<file path="src/rtl/mips_ctrl_pkg.sv">
// Shared types for the multi-cycle MIPS sequencer: state encoding and widths.
package mips_ctrl_pkg;

    localparam int STATE_W = 3;
    localparam int TMO_W   = 8;

    typedef enum logic [STATE_W-1:0] {
        ST_IDLE   = 3'd0,
        ST_FETCH  = 3'd1,
        ST_DECODE = 3'd2,
        ST_EXEC   = 3'd3,
        ST_MEM    = 3'd4,
        ST_WB     = 3'd5,
        ST_EXC    = 3'd6
    } state_t;

    function automatic logic is_mem_state(input state_t s);
        return (s == ST_FETCH) || (s == ST_MEM);
    endfunction

endpackage

</file>
<file path="src/rtl/mem_timeout_cnt.sv">
// Counts cycles of an outstanding memory access; flags expiry on the last allowed cycle.
module mem_timeout_cnt
    import mips_ctrl_pkg::*;
#(
    parameter int MEM_TIMEOUT = 15
) (
    input  logic i_clk,
    input  logic i_rst_n,
    input  logic i_clear,
    input  logic i_enable,
    output logic o_expired
);

    localparam logic [TMO_W-1:0] LAST = TMO_W'(MEM_TIMEOUT - 1);

    logic [TMO_W-1:0] cnt;

    // NOTE: sequential state uses non-blocking assignments and an async active-low reset.
    always_ff @(posedge i_clk or negedge i_rst_n) begin
        if (!i_rst_n) begin
            cnt <= '0;
        end else if (i_clear) begin
            cnt <= '0;
        end else if (i_enable && (cnt != LAST)) begin
            cnt <= cnt + TMO_W'(1);
        end
    end

    // Holds cnt at LAST, the cycle on which the access is abandoned unless ready arrives.
    assign o_expired = (cnt == LAST);

endmodule

</file>
<file path="src/rtl/multicycle_ctrl.sv">
// Multi-cycle sequencer: steps each instruction through FETCH/DECODE/EXEC/MEM/WB on a
// single shared memory port and owns every state-changing write enable.
module multicycle_ctrl
    import mips_ctrl_pkg::*;
#(
    parameter int MEM_TIMEOUT = 15,
    parameter int CNT_W       = 32
) (
    input  logic               i_clk,
    input  logic               i_rst_n,
    input  logic               i_start,
    input  logic               i_is_load,
    input  logic               i_is_store,
    input  logic               i_regWrite,
    input  logic               i_pcChange,
    input  logic               i_exception,
    input  logic               i_mem_ready,
    output logic               o_mem_req,
    output logic               o_mem_we,
    output logic               o_ir_we,
    output logic               o_reg_we,
    output logic               o_pc_we,
    output logic               o_epc_we,
    output logic               o_bus_error,
    output logic [STATE_W-1:0] o_state,
    output logic [CNT_W-1:0]   o_instr_cnt
);

    state_t state, state_nxt;
    logic   expired;
    logic   timeout;
    logic   in_access;

    assign in_access = is_mem_state(state);

    mem_timeout_cnt #(.MEM_TIMEOUT(MEM_TIMEOUT)) u_tmo (
        .i_clk     (i_clk),
        .i_rst_n   (i_rst_n),
        .i_clear   (!in_access || i_mem_ready),
        .i_enable  (in_access && !i_mem_ready),
        .o_expired (expired)
    );

    always_ff @(posedge i_clk or negedge i_rst_n) begin
        if (!i_rst_n) begin
            state       <= ST_IDLE;
            o_bus_error <= 1'b0;
            o_instr_cnt <= '0;
        end else begin
            state <= state_nxt;
            if (timeout) begin
                o_bus_error <= 1'b1;
            end
            if (o_pc_we && (state != ST_EXC)) begin
                o_instr_cnt <= o_instr_cnt + CNT_W'(1);
            end
        end
    end

    // NOTE: every output of this block is defaulted first so no path infers a latch.
    always_comb begin
        state_nxt = state;
        o_mem_req = 1'b0;
        o_mem_we  = 1'b0;
        o_ir_we   = 1'b0;
        o_reg_we  = 1'b0;
        o_pc_we   = 1'b0;
        o_epc_we  = 1'b0;
        timeout   = 1'b0;
        case (state)
            ST_IDLE: begin
                if (i_start) state_nxt = ST_FETCH;
            end
            ST_FETCH: begin
                o_mem_req = 1'b1;
                if (i_mem_ready) begin
                    o_ir_we   = 1'b1;
                    state_nxt = ST_DECODE;
                end else if (expired) begin
                    timeout   = 1'b1;
                    state_nxt = ST_EXC;
                end
            end
            ST_DECODE: begin
                state_nxt = i_exception ? ST_EXC : ST_EXEC;
            end
            ST_EXEC: begin
                if (i_exception) begin
                    state_nxt = ST_EXC;
                end else if (i_pcChange) begin
                    o_pc_we   = 1'b1;
                    state_nxt = ST_FETCH;
                end else if (i_is_load || i_is_store) begin
                    state_nxt = ST_MEM;
                end else if (i_regWrite) begin
                    state_nxt = ST_WB;
                end else begin
                    o_pc_we   = 1'b1;
                    state_nxt = ST_FETCH;
                end
            end
            ST_MEM: begin
                // Late exceptions are ignored here: the access commits the instruction.
                o_mem_req = 1'b1;
                o_mem_we  = i_is_store;
                if (i_mem_ready) begin
                    if (i_is_store) begin
                        o_pc_we   = 1'b1;
                        state_nxt = ST_FETCH;
                    end else begin
                        state_nxt = ST_WB;
                    end
                end else if (expired) begin
                    timeout   = 1'b1;
                    state_nxt = ST_EXC;
                end
            end
            ST_WB: begin
                o_reg_we  = 1'b1;
                o_pc_we   = 1'b1;
                state_nxt = ST_FETCH;
            end
            ST_EXC: begin
                o_epc_we  = 1'b1;
                o_pc_we   = 1'b1;
                state_nxt = ST_FETCH;
            end
            default: state_nxt = ST_IDLE;
        endcase
    end

    assign o_state = state;

endmodule

</file>
<file path="config.mk">
export PLATFORM = asap7
export DESIGN_NAME = multicycle_ctrl
export DESIGN_NICKNAME = d
export VERILOG_FILES = /design/src/rtl/mips_ctrl_pkg.sv /design/src/rtl/mem_timeout_cnt.sv /design/src/rtl/multicycle_ctrl.sv
export SDC_FILE = /design/constraint.sdc
export NUM_CORES = 1
export LEC_CHECK = 0
export ABC_AREA = 1
export BUFFER_PORTS_ARGS = -buffer_cell BUFx2_ASAP7_75t_R
export CAP_MARGIN = 20
export CORE_MARGIN = 3
export CORE_UTILIZATION = 35
export CORNER = TC
export CTS_BUF_LIST = BUFx8_ASAP7_75t_R BUFx16f_ASAP7_75t_R
export CTS_CLUSTER_DIAMETER = 15
export DETAILED_ROUTE_END_ITERATION = 6
export PLACE_DENSITY_LB_ADDON = 0.12
export SKIP_CTS_REPAIR_TIMING = 1
export SLEW_MARGIN = 20
export SYNTH_ARGS = -nofsm -noshare
export SYNTH_HDL_FRONTEND = slang
export SYNTH_SLANG_ARGS = --single-unit
</file>
<file path="constraint.sdc">
# times in ps, capacitances in fF
create_clock -name i_clk -period 309 [get_ports i_clk]
set_clock_uncertainty 10 [all_clocks]
set_input_delay 46.35 -clock i_clk [delete_from_list [all_inputs] [get_ports i_clk]]
set_output_delay 46.35 -clock i_clk [all_outputs]
set_load 1 [all_outputs]
</file>
# After elaboration in Yosys (flattened, before gate mapping)

Cells that the tools add are included.

Add/subtract/negate cells: 2
Equal/unequal tests: 10
Mux-type cells: 29
Reduce and logical (&&, ||, !) cells: 12

Operators with widths:

| cell                    | count |
|---|---|
| $add A32 B1 Y32 const B | 1 |
| $mux W3                 | 10 |
| $pmux W3 S6             | 1 |
| $mux W8                 | 2 |
| $mux W1                 | 15 |
| $eq A3 B3 Y1 const B    | 3 |
| $add A8 B1 Y8 const B   | 1 |
| $eq A8 B4 Y1 const B    | 1 |
| $ne A8 B4 Y1 const B    | 1 |
| $eq A3 B2 Y1 const B    | 2 |
| $reduce_or A2 Y1        | 2 |
| $eq A3 B1 Y1 const B    | 1 |
| $logic_and A1 B1 Y1     | 3 |
| $logic_not A3 Y1        | 1 |
| $logic_or A1 B1 Y1      | 3 |
| $ne A3 B3 Y1 const B    | 1 |
| $pmux W1 S3             | 1 |
| $logic_not A1 Y1        | 2 |
| $ne A2 B2 Y1 const B    | 1 |
| $reduce_bool A2 Y1      | 1 |

Flip-flop bits (word level): 44
Bits of input ports: 9
Output and inout port bits: 42

# Depth between registers and ports, before layout

Gate-level depths: netlist of run 1.

Depth in word-level cells: 6
Mapped depth: 10

# By module

From an unflattened synthesis of run 1, not the netlist that was laid out.

Cell total of the unflattened synthesis: 377
Area, all modules: 47.545 sq um

Modules (own cells, without submodules):

| module          | times used | cells an instance | area each (sq um) |
|---|---|---|---|
| multicycle_ctrl | 1          | 317               | 39.730 |
| mem_timeout_cnt | 1          | 60                | 7.815 |

# Worst setup path after synthesis of run 1

OpenSTA, ideal clock, no wires.

Kind: reg-to-reg
From: reg o_instr_cnt[1]
To: reg o_instr_cnt[22]
Arrival time: 257.4 ps
Data required time: 272.2 ps
Setup slack: 14.8 ps
Stages on the path, launching flop included: 8
Period minus slack after synthesis: 294.2 ps
Path through: DFFASRHQNx1 -> NOR2x1 -> NAND2x1 -> NOR2x1 -> NAND2x1 -> NOR2x1 -> NAND3x1 -> XOR2x1

Longest elaborated chain between the ends: 1

Ends and longest elaborated chain:

| element                | line                  | RTL |
|---|---|---|
| start, declared        | multicycle_ctrl.sv:26 | `output logic [CNT_W-1:0] o_instr_cnt` |
| start signal, assigned | multicycle_ctrl.sv:55 | `o_instr_cnt <= o_instr_cnt + CNT_W'(1);` |
| $add A32 B1 Y32        | multicycle_ctrl.sv:55 |  |

Every way passes these cells.
A chain may end at the register's enable or synchronous reset.

# Worst setup path in the final report of run 1

From: reg state[0], in the netlist o_state[0]
To: out o_pc_we

Longest elaborated chain between the ends: 3
Elaborated cells on any way between the ends: 6

Ends and longest elaborated chain:

| element                           | line                  | RTL |
|---|---|---|
| start, declared                   | multicycle_ctrl.sv:29 | `state_t state, state_nxt;` |
| start signal, assigned            | multicycle_ctrl.sv:50 | `state <= state_nxt;` |
| $eq A3 B3 Y1                      | multicycle_ctrl.sv:70 | `case (state)` |
| $reduce_or A2 Y1 (no source line) | --                    |  |
| $pmux W1 S3 *                     | multicycle_ctrl.sv:70 |  |
| end, declared                     | multicycle_ctrl.sv:22 | `output logic o_pc_we,` |

Every way passes the cells marked *; elsewhere a longest branch is shown, timed or not.

==> results of run 1 <==
-- layout by cell type (no fill, tap or decap), types with 2 or more instances in the layout --
master / netlist / routed
AND2x2: 11 / 11
AND3x1: 10 / 10
AND4x1: 3 / 3
AO21x1: 9 / 9
AOI21x1: 9 / 9
BUFx2: 2 / 50
BUFx3: 1 / 14
BUFx6f: 6 / 7
BUFx8: 0 / 5
DFFASRHQNx1: 44 / 44
INVx1: 53 / 53
INVx4: 2 / 4
NAND2x1: 73 / 73
NAND2x2: 2 / 2
NAND3x1: 7 / 7
NOR2x1: 65 / 65
NOR3x1: 8 / 8
OA21x2: 5 / 5
OAI21x1: 14 / 14
OR3x1: 6 / 6
TIEHIx1: 1 / 44
XOR2x1: 3 / 3
XOR2x2: 22 / 22
-- worst reg2reg max path: stages, from the launching register on --
cell and delay, ps:
DFFASRHQNx1 61, BUFx6f 27, INVx4 13, NAND2x2 13, AOI21x1 17, NOR2x1 20
AOI21x1 24, BUFx6f 28, BUFx3 21, NAND2x1 9, XOR2x2 34
-- registers in the layout, indices dropped and copies added, names as in the netlist --
name and count:
o_instr_cnt 32, u_tmo.cnt 8, o_state 3, o_bus_error 1
-- power by group through the flow --
stage / clock network, mW / registers (mW) / logic, mW
6_report: 0.126 / 0.226 / 0.428
5_1_grt: 0.134 / 0.230 / 0.456
4_1_cts: 0.129 / 0.233 / 0.405
3_5_place_dp: 0 / 0.237 / 0.404
3_3_place_gp: 0 / 0.237 / 0.403
2_1_floorplan: 0 / 0.224 / 0.327
-- routing by layer --
metal  wire length, um  up-vias
M7                   0        -
M4                 121       25
M2                 378     1693
M6                   0        0
M5                  34        0
M3                 437      112
M1                   -     1271
-- kinds of logic after synthesis --
family / after synthesis / share of synthesized area
and+or+nand+nor: 187 / 0.380
buffers and inverters: 66 / 0.0805
DFF: 44 / 0.360
AOI/OAI and AO/OA: 38 / 0.0883
xor gates and xnor gates: 26 / 0.0908
other: 1 / 0.000943
-- path summary, 6_finish.rpt --
path                                   from         endpoint  slack (ps)
min in group asynchronous           i_rst_n  o_instr_cnt[23]          24
worst min-delay path                i_start       o_state[0]           6
worst min register to register  o_bus_error      o_bus_error          46
worst max-delay path             o_state[0]          o_pc_we          15
worst max register to register   o_state[0]  o_instr_cnt[18]          16
max in group asynchronous           i_rst_n   o_instr_cnt[6]         226
-- metrics by stage --
stage	cell area, um^2	power, mW	utilization	setup slack [ps]
3_3_place_gp	54.6	0.639	0.431	-6.71
3_5_place_dp	54.6	0.641	0.431	-11.6
5_1_grt	56.6	0.820	0.447	3.17
6_report	56.6	0.780	0.447	15.0
2_1_floorplan	48.3	0.551	-	14.8
4_1_cts	55.8	0.768	0.440	-13.0
-- area by class of cell --
| cell class | count | area (um^2) | share of cell area |
|---|---|---|---|
| inverters | 57 | 2.62 | 0.0464 |
| tie cells | 44 | 1.92 | 0.0340 |
| multi-input cells | 251 | 25.9 | 0.458 |
| well taps | 82 | 2.39 | 0.0422 |
| repair buffers | 71 | 5.89 | 0.104 |
| clock inverters | 3 | 0.277 | 0.00489 |
| flip-flops and latches | 44 | 16.7 | 0.295 |
| clock buffers | 5 | 0.875 | 0.0155 |
==> key figures, run 1 <==
Status
  – Status: finished clean

Clock tree
  – Root Driver: BUFx8
  – Clk Latency, worst-skew pair: 50 ps
  – CTS H-tree lvls: 2
  – Register clock-pin slew on the reported worst setup and hold paths: 18 ps
  – TritonCTS buffer count: 5
  – Clock tree buffer depth: 2
  – CTS Sinks: 44
  – TritonCTS clock tree: built

Synthesis
  – Most instantiated cells after synthesis: NAND2x1, NOR2x1, INVx1, DFFASRHQNx1, XOR2x2
  – Sequential-to-total area share from yosys stat: 0.360
  – Register bit total from synthesis: 44
  – Count of cell types in the netlist: 28
  – Most common cell in the netlist: NAND2x1
  – Synthesized area per cell: between 0.1 and 0.15 um^2
  – Most area-hungry cell type in the Yosys netlist: DFFASRHQNx1
  – Synth Instances: 362
  – Synth top area share: 0.360
  – Mapped Area: ~46 um^2
  – Fraction of registers with async set/reset: 1.00
  – Top FF cell, synth: DFFASRHQNx1
  – Area contributors post-synth: DFFASRHQNx1, NAND2x1, NOR2x1, XOR2x2, INVx1
  – Synth warn: 1

Critical path
  – Worst path bufs/invs: 3
  – Max FO, Critical Path: 7
  – Worst setup SP type: flip-flop
  – Required @ worst endpoint: 253 ps
  – Cell family with most CP delay: flip-flops
  – Critical path class: reg2out
  – Delay of the slowest critical-path stage: roughly 61 ps
  – Crit path depth: 7
  – FF-to-FF path depth: 10
  – WP data arrival: 238 ps
  – CP cell instances: BUFx6f -> INVx4 -> NAND2x2 -> AOI21x1 -> NOR2x1 -> NAND2x1 -> BUFx2
  – Crit-path slowest cell: DFFASRHQNx1
  – CP Capture Type: output port

Worst hold path
  – HP Class: in2reg
  – Hold depth: 3

Global routing
  – Number of global-route vias before repair: 2994
  – Largest net degree at the start of global routing: 45
  – M4 usage: 0.0291
  – Gr busiest metal: M2
  – GRT Util Overall: 0.0396
  – First-pass GRT wire length: 1530 um
  – GR Layer Usage M2: 0.0798
  – Total grt overflow: 0
  – Global Route M3 Usage: 0.0747

Floorplan
  – Starting density of the core: 0.366
  – DIE HEIGHT: 17.5 um
  – Total Die Area: 307 um^2
  – IO Pins: just over 50
  – Die width: 17.5 um
  – FP Rows: 41
  – Core area: 127 um^2

Route
  – DR pass1 iterations: 4
  – DRC Markers: 0
  – DR iter-0 viols: 37
  – Total Wirelength: 972 um
  – Post-route ant nets: 0
  – Vias: between 3000 and 4000
  – Routed vias/inst: 5.57
  – Drt wl/cell: 1.75 um

Power and ir drop
  – Sequential share of power: 0.290
  – Gate power share: 0.548
  – Clock network fraction of total power: 0.161
  – Switching power: 0.342 mW
  – Total power density per cell area: 13800 nW/um^2
  – Leakage: between 40 and 50 nW
  – VDD IR max: around 4.7 mV
  – Int Pwr: 0.438 mW
  – Switching share of power: 0.438

Placement
  – HPWL after DPL: 796 um
  – Placer Congestion: ~0.53
  – PortBufs: 50
  – Placed cells: 541

Cells and area
  – Fillers: 732
  – Area Overhead vs Synth: 22.0%
  – Proportion of layout cells with a drive suffix above 1: 0.265
  – N_diodes: 0
  – Final Instance Count excl. Fillers: 557
  – Layout Nets: 483

Timing
  – Period utilization: 0.952
  – FMAX: between 3000 and 4000 MHz
  – Fin Hold WS: 5.58 ps
  – Relative slew slack: 0.368
  – Hold Vio Cnt, Final: 0
  – RSZ-0062 raised after global routing: no
  – Fin crit period: 294 ps
  – Least-Margin Pin Slew: 202 ps
  – Setup TNS: 0 ps
  – Max-slew violation count: 0
  – Final setup viols: 0

Run
  – Number of max-cap violations: 0
Note: power is estimated with default switching activity, not from simulation.
==> run 2: changes to the inputs <==
CAP_MARGIN = 0   (was 20)
SYNTH_HIERARCHICAL = 1   (was not set)
SYNTH_MINIMUM_KEEP_SIZE = 0   (was not set)
==> run 2 against run 1 <==
Against the previous run:
- the flow now finishes with violations (setup timing)
- synthesized cell count grew 4.1%
- power up 1.7%
- critical path depth rose by 1
- via count grew 8.6%
- critical path type is now reg2reg
- largest cell class unchanged
- largest power group unchanged
==> key figures, run 2 <==
Status
  – Status: finished, violations left
  – Violated checks: setup timing

Timing
  – Setup WS post-layout: -5.87 ps (-20.8 ps)
  – Least-Margin Pin Slew: 208 ps (+5.68 ps)
  – Hold Vio Cnt, Final: 0 (unchanged)
  – Period utilization: 1.02 (+0.0674)
  – Fin crit period: 315 ps (+20.8 ps)
  – Relative slew slack: 0.350 (-0.0178)
  – FMAX: 3180 MHz (-6.6%)
  – Final setup viols: 12 (+12)
  – RSZ-0062 raised after global routing: yes
  – Setup TNS: -31.5 ps (-31.5 ps)
  – Max-slew violation count: 0 (unchanged)

Synthesis
  – Top FF cell, synth: DFFASRHQNx1
  – Most common cell in the netlist: NOR2x1
  – Sequential-to-total area share from yosys stat: 0.351 (-0.00871)
  – Register bit total from synthesis: 44 (unchanged)
  – Area contributors post-synth: DFFASRHQNx1, NOR2x1, NAND2x1, XOR2x2, INVx1
  – Synth warn: 33 (+32)
  – Fraction of registers with async set/reset: 1.00 (unchanged)
  – Count of cell types in the netlist: 28 (unchanged)
  – Most instantiated cells after synthesis: NOR2x1, NAND2x1, INVx1, DFFASRHQNx1, XOR2x2
  – Synth top area share: 0.351 (-0.00871)
  – Synth Instances: 377 (+4.1%)
  – Most area-hungry cell type in the Yosys netlist: DFFASRHQNx1
  – Mapped Area: 47.5 um^2 (+2.5%)
  – Synthesized area per cell: 0.126 um^2 (-1.6%)

Critical path
  – WP data arrival: 338 ps (+100 ps)
  – CP Capture Type: flip-flop
  – Worst setup SP type: flip-flop
  – Required @ worst endpoint: 332 ps (+80 ps)
  – Critical path class: reg2reg
  – Max FO, Critical Path: 6 (-1)

Route
  – Routed vias/inst: 5.69 (+2.2%)
  – DR pass1 iterations: 4 (unchanged)
  – DRC Markers: 0 (unchanged)
  – Vias: 3368 (+8.6%)
  – Total Wirelength: 1040 um (+6.9%)
  – Drt wl/cell: 1.76 um (+0.57%)
  – DR iter-0 viols: 42 (+14%)
  – Post-route ant nets: 0 (unchanged)

Floorplan
  – DIE HEIGHT: 17.7 um (+0.81%)
  – Die width: 17.7 um (+0.81%)
  – FP Rows: 42 (+2.4%)
  – Starting density of the core: 0.361 (-0.00496)
  – Total Die Area: 312 um^2 (+1.6%)
  – IO Pins: 51 (unchanged)
  – Core area: 132 um^2 (+3.9%)

Cells and area
  – Most frequent cells in the layout: NOR2x1, NAND2x1, INVx1
  – Proportion of layout cells with a drive suffix above 1: 0.293 (+0.0280)
  – Final Instance Count excl. Fillers: 592 (+6.3%)
  – Max reg flops: 32 (unchanged)
  – Final Core Density: 0.458 (+0.0115)
  – Most common cell after layout, fill and taps aside: NOR2x1
  – Area Overhead vs Synth: 26.9%
  – Layout Nets: 516 (+6.8%)
  – Largest Register: o_instr_cnt
  – N_diodes: 0 (unchanged)

Clock tree
  – Clk Latency, worst-skew pair: 50 ps (about the same)
  – TritonCTS buffer count: 5 (unchanged)
  – CTS Sinks: 44 (unchanged)
  – TritonCTS clock tree: built
  – Register clock-pin slew on the reported worst setup and hold paths: 17 ps (about the same)
  – Root Driver: BUFx8
  – CTS H-tree lvls: 2 (unchanged)
  – Clock tree buffer depth: 2 (unchanged)

Placement
  – HPWL after DPL: 817 um (+2.6%)
  – Placed cells: 567 (+4.8%)
  – PortBufs: 50 (unchanged)
  – Placer Congestion: 0.526 (-1.3%)

Global routing
  – GRT Util Overall: 0.0405 (+0.000918)
  – Largest net degree at the start of global routing: 45 (unchanged)
  – Number of global-route vias before repair: 3143 (+5.0%)
  – Total grt overflow: 0 (unchanged)
  – First-pass GRT wire length: 1580 um (+3.1%)

Power and ir drop
  – Leakage: 48.8 nW (+11%)
  – Design Power: 0.793 mW (+1.7%)
  – Clock network fraction of total power: 0.161 (about the same)
  – Total power density per cell area: 13200 nW/um^2 (-4.6%)
  – Gate power share: 0.566 (+0.018)
  – Switching share of power: 0.425 (-0.0132)
  – Sequential share of power: 0.272 (-0.018)
  – Int Pwr: 0.456 mW (+4.1%)
  – VDD IR max: 3.21 mV (-32%)
  – Switching power: 0.337 mW (-1.4%)

Run
  – Number of max-cap violations: 0 (unchanged)

Worst hold path
  – HP Class: in2reg
run 2: changes by cell type in the layout (fill, tap and decap cells not counted), sizes merged, moves of 3 or more:
cell / change
BUF: +16
AO21: +3
NOR2: +15
INV: +7
AND3: -4
AND2: -4
OR3: -5
OA21: +4
run 2: area by class of cell:
type                            instances  area, um^2
Fill cell                             758        71.3
Multi-Input combinational cell        261        27.8
Sequential cell                        44        16.7
Timing Repair Buffer                   86        7.26
Inverter                               65        3.03
Tap cell                               84        2.45
Tie cell                               44        1.92
Clock buffer                            6        1.05
Clock inverter                          2       0.117
run 2: worst max-delay path, cell delays in order, from the launching register on:
cell and delay, ps:
DFFASRHQNx1 88, INVx3 22, NAND2x2 12, AOI21x1 17, NOR2x1 20, AOI21x1 40, BUFx6f 35, NAND2x1 13
XOR2x2 34
run 2: power by group through the flow:
stage / logic (mW) / clock network, mW / registers (mW)
2_1_floorplan: 0.279 / 0 / 0.220
3_3_place_gp: 0.382 / 0 / 0.219
3_5_place_dp: 0.384 / 0 / 0.220
4_1_cts: 0.385 / 0.131 / 0.216
5_1_grt: 0.475 / 0.137 / 0.219
6_report: 0.449 / 0.128 / 0.216
run 2: worst paths after layout:
check | cells after the start | end | from | slack, ps
worst max-delay path | 8 | o_instr_cnt[18] | o_state[1] | -6
worst min-delay path | 3 | o_state[0] | i_start | 5
worst max register to register | 8 | o_instr_cnt[18] | o_state[1] | -6
worst min register to register | 2 | o_bus_error | o_bus_error | 57
max in group asynchronous | 1 | u_tmo/cnt[0] | i_rst_n | 222
min in group asynchronous | 1 | o_instr_cnt[11] | i_rst_n | 23
run 2: cell families (layout without fill, tap and decap cells):
family          Yosys count  in the layout  share of synthesized area
other cells               2             44                    0.00184
xor+xnor                 26             26                     0.0895
compound gates           48             48                      0.109
buf+inv                  70            159                     0.0773
flops                    44             44                      0.351
simple gates            187            187                      0.372
run 2: routing by layer:
layer | GRT usage | vias up | wire, um
M7 | 0 | - | 0
M6 | 0 | 0 | 0
M5 | 0.0120 | 0 | 28
M4 | 0.0241 | 29 | 109
M3 | 0.0796 | 122 | 507
M2 | 0.0821 | 1877 | 393
M1 | - | 1340 | -
run 2: stage by stage:
| stage | setup slack, ps | hold slack [ps] | cell area [um^2] |
|---|---|---|---|
| 3_3_place_gp | 9.90 | 57.7 | 56.7 |
| 6_report | -5.87 | 5.35 | 60.3 |
| 3_5_place_dp | 4.31 | 57.6 | 56.7 |
| 2_1_floorplan | 4.42 | 15.2 | 49.4 |
| 5_1_grt | -15.7 | 5.39 | 60.3 |
| 4_1_cts | -11.5 | 5.07 | 57.8 |
==> run 3: changes to the inputs <==
clock period = 270 ps   (was 309 ps; I/O delays follow)
==> run 3 against run 2 <==
Against the previous run:
- the flow still finishes with violations (setup timing)
- register-to-register slack got worse by 31 ps
- final area increased by 10%
- clock-buffer cell count rose by 1
- highest routed layer unchanged
- combinational power rose by 46%
- clock power rose by 24%
- setup slack lost 35 ps
- sequential share of layout area fell by 2.6 points
- sequential power is 11% higher
- critical path depth stayed put
- sequential cell count is the same
==> key figures, run 3 (synthesis results as in run 2) <==
Status
  – Status: finished, violations left
  – Violated checks: setup timing

Critical path
  – R2r setup slk: -37 ps (-31 ps)
  – Delay of the slowest critical-path stage: 79 ps (-9 ps)
  – Required @ worst endpoint: 220 ps (-113 ps)
  – Max FO, Critical Path: 4 (-2)
  – CP Capture Type: output port
  – Worst setup SP type: flip-flop
  – Critical path class: reg2out
  – WP data arrival: 261 ps (-77 ps)
  – Crit path top cell by count: BUFx3
  – Crit-path slowest cell: DFFASRHQNx1
  – Worst path bufs/invs: 4 (+2)
  – Cell family with most CP delay: buffers and inverters
  – CP cell instances: BUFx3 -> INVx3 -> NAND2x2 -> AOI21x1 -> NOR2x1 -> BUFx3 -> NAND2x1 -> BUFx3

Route
  – DR iter-0 viols: 60 (+43%)
  – Total Wirelength: 1050 um (+0.87%)
  – Post-route ant nets: 0 (unchanged)
  – Vias: 3459 (+2.7%)
  – DRC Markers: 0 (unchanged)
  – M3 routed WL: 498 um (-1.8%)
  – Routed vias/inst: 5.40 (-5.1%)
  – M4 routed wirelength: 116 um (+6.4%)
  – DR pass1 iterations: 4 (unchanged)
  – DRT M2 WL: 411 um (+4.6%)
  – Drt wl/cell: 1.63 um (-6.8%)

Timing
  – Setup WS post-layout: -41.3 ps (-35.5 ps)
  – Max-slew violation count: 0 (unchanged)
  – Final setup viols: 45 (+33)
  – FMAX: between 3000 and 4000 MHz
  – Hold Vio Cnt, Final: 0 (unchanged)
  – Least-Margin Pin Slew: 86.4 ps (-122 ps)
  – Fin crit period: 311 ps
  – Relative slew slack: 0.730 (+0.380)
  – RSZ-0062 raised after global routing: yes
  – Period utilization: 1.15

Clock tree
  – CTS Sinks: 44 (unchanged)
  – TritonCTS buffer count: 5 (unchanged)
  – CTS H-tree lvls: 2 (unchanged)
  – TritonCTS clock tree: built
  – Register clock-pin slew on the reported worst setup and hold paths: 18 ps (about the same)
  – Root Driver: BUFx8
  – Clock tree buffer depth: 2 (unchanged)
  – Clk Latency, worst-skew pair: 50 ps (about the same)

Floorplan
  – IO Pins: 51 (unchanged)
  – Starting density of the core: 0.361 (unchanged)
  – DIE HEIGHT: 17.7 um (unchanged)
  – Total Die Area: 312 um^2 (unchanged)
  – FP Rows: 42 (unchanged)
  – Core area: 132 um^2 (unchanged)
  – Die width: 17.7 um (unchanged)

Cells and area
  – Final Core Density: 0.505 (+0.0472)
  – Most frequent cells in the layout: BUFx3, NOR2x1, NAND2x1
  – Area Overhead vs Synth: 39.9%
  – Max reg flops: 32 (unchanged)
  – Fillers: 739 (-2.5%)
  – Area of the multi-input gates: 28.6 um^2 (+2.9%)
  – N_diodes: 0 (unchanged)
  – Most common cell after layout, fill and taps aside: BUFx3
  – Proportion of layout cells with a drive suffix above 1: 0.384 (+0.0909)
  – Post-route cell area: 66.5 um^2 (+10%)
  – Layout Nets: 565 (+9.5%)
  – Register area: 16.7 um^2 (unchanged)
  – Largest Register: o_instr_cnt

Placement
  – HPWL after DPL: 844 um (+3.4%)
  – Placed cell area: 61.1 um^2 (+7.8%)
  – PortBufs: 50 (unchanged)
  – Placer Congestion: 0.525 (about the same)

Power and ir drop
  – Total power density per cell area: 15900 nW/um^2 (+21%)
  – VDD IR max: 4.74 mV (+48%)
  – Design Power: 1.06 mW (+33%)
  – Leakage: 60.4 nW (+24%)

Run
  – Number of max-cap violations: 0 (unchanged)

Worst hold path
  – HP Class: in2reg

Global routing
  – Number of global-route vias before repair: 3255 (+3.6%)
  – Total grt overflow: 0 (unchanged)
  – GRT Util Overall: 0.0405 (-0.0000939)
  – First-pass GRT wire length: 1590 um (+0.82%)
  – Largest net degree at the start of global routing: 45 (unchanged)
[run 3: final timing paths]
kind,from,endpoint,cells after the start
min in group asynchronous,i_rst_n,o_instr_cnt[1],3
max in group asynchronous,i_rst_n,o_instr_cnt[18],3
setup / recovery,o_state[1],o_pc_we,8
hold reg to reg,o_bus_error,o_bus_error,2
hold / removal,i_exception,o_state[2],2
setup reg to reg,o_state[1],o_instr_cnt[19],10
[run 3: cell type report]
type / instances / share of cell area
inverter: 65 / 0.0465
timing repair buffer: 135 / 0.188
sequential: 44 / 0.251
multi-input combinational: 261 / 0.430
clock buffer: 7 / 0.0184
tie: 44 / 0.0289
clock inverter: 1 / 0.00110
tap: 84 / 0.0368
[run 3: metrics by stage]
step	setup TNS, ps	setup WS, ps	std cells	hold slack, ps
2_1_floorplan	-831	-28.8	419	9.34
3_3_place_gp	-463	-22.0	615	55.2
3_5_place_dp	-656	-27.8	615	55.2
4_1_cts	-938	-48.1	623	-1.04
5_1_grt	-1658	-51.9	641	9.66
6_report	-1199	-41.3	641	11.2
[run 3: worst register-to-register path, stage by stage (launching register included)]
cell	delay (ps)
DFFASRHQNx1	79
BUFx3	32
INVx3	10
NAND2x2	9
AOI21x1	16
NOR2x1	17
AOI21x1	24
BUFx3	24
BUFx6f	20
NAND2x1	15
XOR2x2	33
[run 3: power breakdown]
part | switching (mW) | internal [mW]
logic | 0.317 | 0.339
clock network | 0.0698 | 0.0894
registers | 0.0386 | 0.202
[run 3: routing by layer]
layer,part of all wire,global-route usage,vias to the layer above
M1,-,-,1442
M2,0.39,0.0841,1878
M3,0.48,0.0789,113
M4,0.11,0.0259,26
M5,0.020,0.00835,0
M6,0,0,0
M7,0,0,-
